### src/rtl/dp_timing_gen.sv
`default_nettype none
// ============================================================================
//  Module   : dp_timing_gen
//  Purpose  : DisplayPort stream timing generator for the main-link clock
//             domain. A fractional pixel accumulator produces line strobes at
//             the average pixel rate. Line, frame and DMA-prefetch strobes are
//             derived from a line counter. Timing configuration is
//             double-buffered and only applied at a frame boundary, or at
//             once while the generator is stopped.
//
//  Ports    : clk, reset        link clock, synchronous active-high reset
//             enable            run; low freezes counters and quiets strobes
//             htot/vtot/vact    line length, frame length, active lines
//             inc               pixels per clk, FW fraction bits
//             dma_lead          lines ahead of frame start for dmastart
//             cfg_update        request to load the shadow configuration
//             hstart/vstart     one-cycle line / frame strobes
//             dmastart          one-cycle DMA prefetch strobe
//             vactive, line     current line is active / current line index
//             frame_cnt         frames started, wraps
//             cfg_pending       update requested but not yet applied
//
//  Revision : 1.0  initial release
// ============================================================================
module dp_timing_gen #(
    parameter int CW = 16,
    parameter int FW = 15,
    parameter int IW = FW + 2,
    parameter int LW = 4
) (
    input  logic          clk,
    input  logic          reset,
    input  logic          enable,
    input  logic [CW-1:0] htot,
    input  logic [CW-1:0] vtot,
    input  logic [CW-1:0] vact,
    input  logic [IW-1:0] inc,
    input  logic [LW-1:0] dma_lead,
    input  logic          cfg_update,
    output logic          hstart,
    output logic          vstart,
    output logic          dmastart,
    output logic          vactive,
    output logic [CW-1:0] line,
    output logic [CW-1:0] frame_cnt,
    output logic          cfg_pending
);

    localparam int AW = CW + FW;
    // Common width for comparing the lead against the frame length.
    localparam int MW = (CW > LW) ? CW : LW;

    // Shadow configuration: the only values the counters ever use.
    logic [CW-1:0] s_htot;
    logic [CW-1:0] s_vtot;
    logic [CW-1:0] s_vact;
    logic [IW-1:0] s_inc;
    logic [LW-1:0] s_lead;

    logic [AW-1:0] acc;

    logic [CW-1:0] vtot_eff;
    logic [CW-1:0] line_inc;
    logic [CW-1:0] dma_line;
    logic [CW-1:0] line_next;
    logic [CW-1:0] vact_next;
    logic [AW-1:0] inc_ext;
    logic [AW-1:0] htot_ext;
    logic [AW-1:0] acc_next;
    logic          wrap;
    logic          run_wrap;
    logic          frame_start;
    logic          lead_at_start;
    logic          dma_hit;
    logic          apply;

    always_comb begin
        // A zero frame length behaves as a one-line frame.
        vtot_eff = (s_vtot == '0) ? CW'(1) : s_vtot;

        inc_ext  = AW'(s_inc);
        htot_ext = {s_htot, {FW{1'b0}}};

        // Line boundary once the whole-pixel part reaches the line length;
        // the fractional remainder carries into the next line.
        wrap     = (acc[AW-1:FW] >= s_htot);
        acc_next = wrap ? (acc - htot_ext + inc_ext) : (acc + inc_ext);

        line_inc    = (line == vtot_eff - CW'(1)) ? '0 : line + CW'(1);
        run_wrap    = enable & wrap;
        frame_start = run_wrap & (line_inc == '0);

        // A lead of zero, or one reaching past the frame start, collapses
        // onto the frame start itself.
        lead_at_start = (s_lead == '0) || (MW'(s_lead) >= MW'(vtot_eff));
        dma_line      = lead_at_start ? '0 : (vtot_eff - CW'(s_lead));
        dma_hit       = run_wrap & (line_inc == dma_line);

        // Pending configuration lands at a frame start, or immediately while
        // stopped since no frame can be torn then.
        apply = cfg_pending & (~enable | frame_start);

        line_next = run_wrap ? line_inc : line;
        vact_next = apply ? vact : s_vact;
    end

    always_ff @(posedge clk) begin
        if (reset) begin
            acc         <= '0;
            line        <= '0;
            frame_cnt   <= '0;
            hstart      <= 1'b0;
            vstart      <= 1'b0;
            dmastart    <= 1'b0;
            cfg_pending <= 1'b0;
            s_htot      <= htot;
            s_vtot      <= vtot;
            s_vact      <= vact;
            s_inc       <= inc;
            s_lead      <= dma_lead;
            vactive     <= (vact != '0);
        end else begin
            if (enable) begin
                acc <= acc_next;
            end
            line <= line_next;
            if (frame_start) begin
                frame_cnt <= frame_cnt + CW'(1);
            end
            hstart   <= run_wrap;
            vstart   <= frame_start;
            dmastart <= dma_hit;

            // A request arriving on the apply cycle stays pending for the
            // following frame boundary.
            cfg_pending <= cfg_update | (cfg_pending & ~apply);

            if (apply) begin
                s_htot <= htot;
                s_vtot <= vtot;
                s_vact <= vact;
                s_inc  <= inc;
                s_lead <= dma_lead;
            end

            // Tracks the line and shadow active count that are in effect
            // from the next cycle on.
            vactive <= (line_next < vact_next);
        end
    end

endmodule
`default_nettype wire

### config.mk
export PLATFORM = asap7
export DESIGN_NAME = dp_timing_gen
export DESIGN_NICKNAME = d
export VERILOG_FILES = /design/src/rtl/dp_timing_gen.sv
export SDC_FILE = /design/constraint.sdc
export NUM_CORES = 1
export LEC_CHECK = 0
export BUFFER_PORTS_ARGS = -buffer_cell BUFx2_ASAP7_75t_R
export CORE_MARGIN = 2
export CORE_UTILIZATION = 52
export CORNER = BC
export CTS_CLUSTER_SIZE = 24
export DETAILED_ROUTE_END_ITERATION = 8
export PLACE_DENSITY = 0.73
export SLEW_MARGIN = 5
export SYNTH_ARGS = -nofsm -noshare
export SYNTH_HDL_FRONTEND = slang
export SYNTH_SLANG_ARGS = --single-unit
### constraint.sdc
# times in ps, capacitances in fF
create_clock -name clk -period 1460 [get_ports clk]
set_input_delay 292 -clock clk [delete_from_list [all_inputs] [get_ports clk]]
set_output_delay 292 -clock clk [all_outputs]
set_load 1 [all_outputs]
After elaboration in Yosys (flattened, before gate mapping)

Cells that the tools add are included.
W data, S select, Z words.

$add $sub $neg: 7
Magnitude comparators: 3
Equality and inequality tests: 2
Multiplexer cells: 16
Bitwise gates (word level): 9
Reductions and logical operators: 6

Operators with widths:

| kind                    | number |
|---|---|
| $mux W16                | 10 |
| $add A31 B17 Y31        | 2 |
| $mux W17                | 2 |
| $add A16 B1 Y16 const B | 2 |
| $eq A16 B16 Y1          | 2 |
| $logic_not A16 Y1       | 2 |
| $mux W31                | 1 |
| $sub A31 B31 Y31        | 1 |
| $ge A16 B16 Y1          | 1 |
| $ge A4 B16 Y1           | 1 |
| $lt A16 B16 Y1          | 1 |
| $reduce_bool A16 Y1     | 1 |
| $sub A16 B1 Y16 const B | 1 |
| $sub A16 B4 Y16         | 1 |
| $mux W4                 | 2 |
| $and A1 B1 Y1           | 5 |
| $logic_not A4 Y1        | 1 |
| $not A1 Y1              | 2 |
| $or A1 B1 Y1            | 2 |
| $reduce_bool A2 Y1      | 1 |
| $logic_or A1 B1 Y1      | 1 |
| $mux W1                 | 1 |

Register bits: 137
Input bits: 73
Output and inout bits: 37
Word-level logic and storage cells: 56

Longest topological paths before layout

Gate-level depths: netlist of the first run.

Depth in word-level cells: 12
Gate-level depth with buffers: 23
Mapped depth without buffers: 19

Worst setup path before layout of the first run

No wires, ideal clock.

Path type: input-to-reg
Start: input enable
End: register frame_cnt[15]
Library setup time: 15.0 ps
Arrival: 547.3 ps
Data required time: 1445.0 ps
Path slack: 897.6 ps
Cell stages on the path: 11
Path buffers: 0
Path through: NAND2x1 AO211x2 NAND2x1 OA211x2 NAND2x2 OR5x1 OR3x1 OR5x1 OR3x1 XNOR2x1 AND2x2

Word-level cells in the longest chain between the ends: 2

RTL lines:

| what                   | RTL line | text |
|---|---|---|
| start: declaration     | 33       | `input logic enable,` |
| $and A1 B1 Y1          | 90       | `run_wrap = enable & wrap;` |
| $and A1 B1 Y1          | 91       | `frame_start = run_wrap & (line_inc == '0);` |
| end signal: assignment | 128      | `frame_cnt <= frame_cnt + CW'(1);` |
| end: declaration       | 45       | `output logic [CW-1:0] frame_cnt,` |

No other way between the ends.
A chain may end at the register's enable or synchronous reset.

Worst setup path in the final report of the first run

Start: input enable
End: register s_vtot[11]

Word-level cells in the longest chain between the ends: 5
Elaborated cells between the ends (all ways): 6
Classes of those cells: bitwise: 5; reduce/logical: 1

RTL lines:

| what                             | RTL line | text |
|---|---|---|
| $and A1 B1 Y1                    | 90       |  |
| $and A1 B1 Y1                    | 91       |  |
| $or A1 B1 Y1 (*)                 | 101      | `apply = cfg_pending & (~enable \| frame_start);` |
| $and A1 B1 Y1 (*)                | 101      |  |
| $reduce_bool A2 Y1 (no line) (*) | -        |  |
| end signal: assignment           | 117      | `s_vtot <= vtot;` |
| end signal: assignment           | 140      | `s_vtot <= vtot;` |
| end: declaration                 | 55       | `logic [CW-1:0] s_vtot;` |

Every way passes the cells marked *; elsewhere a longest branch is shown, timed or not.

==> flow_summary.json, run 1 <==
{
  "layout_commonest_cell": "AO21x1",
  "path_cells": "BUFx2, NAND2x1, AO211x2, NAND2x1, OA211x2, OAI21x1, NAND2x2, BUFx3, NOR2x1, AO21x1",
  "route.detailed.wl_per_inst_um": 2.21,
  "fin_skew_ps": 5.27,
  "ant_nets": 0,
  "io_pins": 110,
  "leakage_nw": 110,
  "tns_ps": 0,
  "drt-pass1-iter-count": 4,
  "h-tree-depth": 4,
  "row_count": 63,
  "r2r_setup_slack_ps": 869,
  "cap_violations": 0,
  "critPathMaxStageDelay_ps": 64,
  "setup_viol": 0,
  "dpl.hpwl_mm": 2.47,
  "multi_input_comb_area_um2": 104,
  "crit_path_start_kind": "input pin",
  "insertion_delay_ps": 65,
  "post_synth.cell_area_avg_um2": 0.122,
  "cts_tree": "built",
  "hold_viol": 0,
  "relSlewSlack_pct": 36.6,
  "route.vias.total": 11100,
  "areaGrowthSynthToFinish_pct": 8.02,
  "layout.nets": 1405,
  "reg2reg_to": "s_vtot[13]",
  "ys_warn_count": 1,
  "path_depth": 10,
  "numCtsBuffers": 17,
  "remaining_drc_errors": 0,
  "crit_end": "s_vtot[11]",
  "portBuffers": 109,
  "layout_common_cells": "AO21x1, DFFHQNx1, INVx1",
  "r2r_cells": 12,
  "clk_pin_slew_ps": 12,
  "fin_util_pct": 57.1,
  "ys_seq_area_share_pct": 25.9,
  "cp_data_arrival_time_ps": 761,
  "core-area_um2": 292,
  "cts_hold_buf": 0,
  "status": "finished, final reports clean",
  "synth_fp_nets": 1348,
  "worst_path_max_delay_cell": "OA211x2",
  "hold_path_depth": 1,
  "reg2reg_from": "s_vtot[8]",
  "grt_max_degree": 73,
  "fmax_mhz": 1410,
  "critPathBufInv": 2,
  "tightest_slew_ps": 203,
  "postCtsSetupRepairBufs": 0,
  "place.gp.congestion": 0.575,
  "syn_inst": 1263,
  "dr_wl_m4_um": 247,
  "slew_violations": 0,
  "rsz0062_at_grt": "false",
  "die_y_um": 21.2,
  "period_share_pct": 48.7,
  "hp-class": "register to register",
  "seqCellArea_um2": 39.9,
  "drtIter0Drc": 191,
  "cpLargestDelayFamily": "simple AND/OR/NAND/NOR gates",
  "grt_pass1_wl_mm": 5.11,
  "dieArea_um2": 451,
  "cp-startpoint": "enable",
  "grtUsageTotal_pct": 8.53,
  "crit_path_frequent_cell": "NAND2x1",
  "required_ps": 1510,
  "cts.repair.resized": 0,
  "synth_seq_cells": 137,
  "power_density_nw_per_um2": 3200,
  "start_util_pct": 52.9,
  "period_needed_ps": 711,
  "clk_path_buf_depth": 2,
  "clock-sinks": 137,
  "ys_types": 45,
  "gr-total-overflow": 0,
  "first_global_vias": 10200,
  "drive_gt1_share_pct": 35.6,
  "diodes": 0,
  "irDropWorstVdd_uv": 1040,
  "crit_fanout": 56,
  "drt-m2-wl_mm": 1.21,
  "crit_type": "input pin to register",
  "highest_layer": "M5",
  "end_kind": "register",
  "die_x_um": 21.2,
  "drt-vias-per-instance": 7.62,
  "cts_root_buffer": "BUFx4",
  "n_fill_cell": 1560,
  "m3_wirelength_mm": 1.65,
  "routed_wl_mm": 3.23,
  "synth_area_um2": 154
}
-- cells by family after synthesis --
| logic type | after synthesis | synth area share [%] |
|---|---|---|
| AO/OA/AOI/OAI | 346 | 24.6 |
| XOR/XNOR | 121 | 12.6 |
| adder cells (fa/ha/maj) | 45 | 4.39 |
| buffers and inverters | 191 | 6.96 |
| flip-flops | 137 | 25.9 |
| AND/OR/NAND/NOR | 423 | 25.6 |
-- synthesized netlist by cell type (all sizes together) --
master | instances | share of area (%)
AOI221 | 1 | 0.13
AOI211 | 6 | 0.68
NOR3 | 8 | 0.83
OA222 | 1 | 0.11
AO222 | 1 | 0.11
AO211 | 3 | 0.45
OAI22 | 7 | 0.66
OAI21 | 32 | 2.4
OR2 | 33 | 1.9
AND5 | 5 | 0.49
NAND3 | 9 | 0.93
AO31 | 2 | 0.30
FA | 12 | 1.6
XOR2 | 42 | 4.4
AO22 | 5 | 0.42
XNOR2 | 79 | 8.2
OA221 | 1 | 0.15
OR3 | 39 | 2.2
MAJ | 33 | 2.8
AOI22 | 7 | 0.66
AO221 | 8 | 0.76
BUF | 75 | 3.7
OA211 | 35 | 2.6
DFFHQN | 137 | 26
INV | 116 | 3.3
AND3 | 81 | 4.6
AO21 | 139 | 7.9
NOR2 | 86 | 4.9
OA31 | 1 | 0.14
OR4 | 18 | 1.2
NAND2 | 64 | 3.7
AND4 | 29 | 1.9
OA22 | 9 | 0.85
AND2 | 42 | 2.4
AO32 | 7 | 0.53
OA21 | 47 | 3.1
OR5 | 9 | 0.68
AOI21 | 34 | 2.6
-- routing by layer --
metal	vias up	GRT usage [%]
M4	114	2.11
M3	513	18.1
M2	6022	18.6
M5	0	2.34
M1	4460	-
M7	-	0
M6	0	0
-- worst reg2reg max path, stage by stage (launching register included) --
cell and delay [ps]:
DFFHQNx1 67, AND4x1 53, AND4x1 48, NOR3x1 22, XNOR2x2 25, AND3x1 21, AND5x2 44, OA211x2 54
OAI21x1 21, NAND2x2 76, BUFx3 60, NOR2x1 77, AO21x1 20
-- power breakdown --
part / total (mW) / switching, mW / leakage [nW] / internal [mW]
clock network: 0.161 / 0.0657 / 5.22 / 0.0954
logic: 0.193 / 0.0864 / 83.6 / 0.107
registers: 0.180 / 0.0221 / 21.7 / 0.158
total: 0.535 / 0.174 / 110 / 0.360
-- flip-flops by register name (all words and copies together), names as in the netlist --
signal       cells
line            16
hstart           1
frame_cnt       16
dmastart         1
s_vtot          16
s_htot          16
vstart           1
acc             31
s_vact          16
s_lead           4
cfg_pending      1
s_inc           17
vactive          1
-- cell type report --
| cell class | count | share of cell area, % |
|---|---|---|
| Multi-Input combinational cell | 935 | 62.2 |
| Sequential cell | 137 | 23.9 |
| Timing Repair Buffer | 113 | 4.97 |
| Inverter | 116 | 3.05 |
| Clock buffer | 22 | 2.82 |
| Tap cell | 126 | 2.20 |
| Clock inverter | 9 | 0.787 |
-- worst min path at each step --
stage,slack (ps),endpoint,startpoint
final,41,s_inc[0],s_inc[0]
after global placement,41,s_inc[0],s_inc[0]
after CTS,42,s_inc[0],s_inc[0]
after global routing,42,s_inc[0],s_inc[0]
after floorplan,40,s_inc[0],s_inc[0]
after detailed placement,41,s_inc[0],s_inc[0]
-- stage by stage --
stage / cells / power [mW] / cell area, um2 / hold slack [ps] / setup slack, ps
final: 1458 / 0.535 / 167 / 41.2 / 749
after global routing: 1458 / 0.549 / 167 / 42.4 / 737
after CTS: 1458 / 0.536 / 167 / 41.6 / 790
after detailed placement: 1427 / 0.377 / 161 / 41.4 / 722
after global placement: 1427 / 0.375 / 161 / 40.8 / 727
after floorplan: 1263 / 0.359 / 154 / 39.7 / 898
(Power assumes the default switching activity.)
==> inputs of run 2 (changes only) <==
PLACE_DENSITY = 0.76   (was 0.73)
clock period = 628 ps   (was 1460 ps; I/O delays follow)
==> flow_summary.json, run 2 (synthesis gave the netlist of run 1 again) <==
{
  "status": "finished, final reports clean",
  "slew_violations": 0,
  "pre_cts_ws_ps": 99.0,
  "tns_ps": 0,
  "fin_skew_ps": 4.76,
  "cp_data_arrival_time_ps": 611,
  "irDropWorstVdd_uv": 2630,
  "remaining_drc_errors": 0,
  "tightest_slew_ps": 155,
  "fmax_mhz": 1820,
  "hold_path_depth": 1,
  "hp-class": "register to register",
  "reg2reg_from": "s_vtot[8]",
  "drtIter0Drc": 336,
  "grtUsageTotal_pct": 8.54,
  "clock-sinks": 137,
  "cts_tree": "built",
  "layout.nets": 1409,
  "place.gp.congestion": 0.568,
  "setup_viol": 0,
  "power_density_nw_per_um2": 7390,
  "cts.repair.resized": 0,
  "cap_violations": 0,
  "leakage_nw": 111,
  "largest_register_ffs": 31,
  "portBuffers": 109,
  "regMostFlops": "acc",
  "die_y_um": 21.2,
  "diodes": 0,
  "numCtsBuffers": 17,
  "drive_gt1_share_pct": 35.8,
  "period_share_pct": 87.6,
  "start_util_pct": 52.9,
  "dpl.hpwl_mm": 2.48,
  "min_to": "s_inc[0]",
  "rsz0062_at_grt": "false",
  "grt_max_degree": 57,
  "finalWorstSetupSlack_ps": 77.9,
  "cts_hold_buf": 0,
  "route.detailed.wl_per_inst_um": 2.21,
  "r2r_cells": 12,
  "required_ps": 689,
  "end_kind": "register",
  "drt-pass1-iter-count": 4,
  "cts_root_buffer": "BUFx4",
  "route.vias.total": 11300,
  "hold_viol": 0,
  "reg2reg_to": "s_htot[3]",
  "grt_pass1_wl_mm": 5.13,
  "multi_input_comb_area_um2": 104,
  "layout_commonest_cell": "AO21x1",
  "r2r_setup_slack_ps": 78,
  "areaGrowthSynthToFinish_pct": 8.66,
  "die_x_um": 21.2,
  "relSlewSlack_pct": 51.6,
  "min_from": "s_inc[0]",
  "gr-total-overflow": 0,
  "ant_nets": 0,
  "routed_wl_mm": 3.24,
  "h-tree-depth": 4,
  "n_fill_cell": 1551,
  "layout_common_cells": "AO21x1, DFFHQNx1, INVx1",
  "crit_fanout": 43,
  "postCtsSetupRepairBufs": 0,
  "core-area_um2": 292,
  "io_pins": 110,
  "clk_pin_slew_ps": 15,
  "period_needed_ps": 550,
  "insertion_delay_ps": 65,
  "dieArea_um2": 451,
  "row_count": 63,
  "seqCellArea_um2": 39.9,
  "clk_path_buf_depth": 2,
  "crit_path_start_kind": "register",
  "reg_top3": "acc x31, s_inc x17",
  "first_global_vias": 10400,
  "crit_type": "register to register",
  "drt-vias-per-instance": 7.72
}
==> run 2: report_power, final <==
group          switching [mW]  internal, mW  total [mW]
sequential             0.0514         0.367       0.419
combinational           0.202         0.248       0.450
clock                   0.160         0.211       0.372
total                   0.414         0.827        1.24
==> run 2: cell type report <==
type | count | area share [%]
well taps | 126 | 2.19
flip-flops and latches | 137 | 23.8
inverters | 116 | 3.03
clock buffers | 21 | 2.62
multi-input cells | 935 | 61.9
repair buffers | 117 | 5.19
clock inverters | 11 | 1.31
==> run 2: worst max path at each step <==
stage          cells past startpoint       from         to  slack, ps
2_1_floorplan                     23  s_vtot[7]   dmastart        140
3_3_place_gp                      19  s_vtot[8]   dmastart        103
3_5_place_dp                      15  s_vtot[8]    vactive         99
4_1_cts                           15  s_vtot[8]    vactive         95
5_1_grt                           12  s_vtot[8]  s_htot[3]         65
6_report                          12  s_vtot[8]  s_htot[3]         78
==> run 2: metrics by stage <==
stage | instance area, um2 | util (%) | hold WS, ps | power [mW] | cells
final | 168 | 57.5 | 42.1 | 1.24 | 1463
after global routing | 168 | 57.5 | 43.7 | 1.28 | 1463
after floorplan | 154 | - | 39.7 | 0.835 | 1263
after global placement | 161 | 55.2 | 40.9 | 0.872 | 1431
after CTS | 168 | 57.5 | 42.0 | 1.24 | 1463
after detailed placement | 161 | 55.2 | 41.4 | 0.875 | 1431
==> run 2: layer usage <==
layer  track usage (%)  routed length (um)
M6                   0                   0
M4                2.16                 267
M3                18.2                1680
M5                2.86                 128
M7                   0                   0
M2                18.1                1160
==> run 2: critical path, cell delays in order (launching register included) <==
cell      delay (ps)
DFFHQNx1          66
AND4x1            50
AND4x1            46
NOR3x1            21
XNOR2x2           25
AND3x1            20
AND5x2            45
OA211x2           46
OAI21x1           53
NAND2x2           55
BUFx6f            31
NOR2x1            16
AO21x1            18
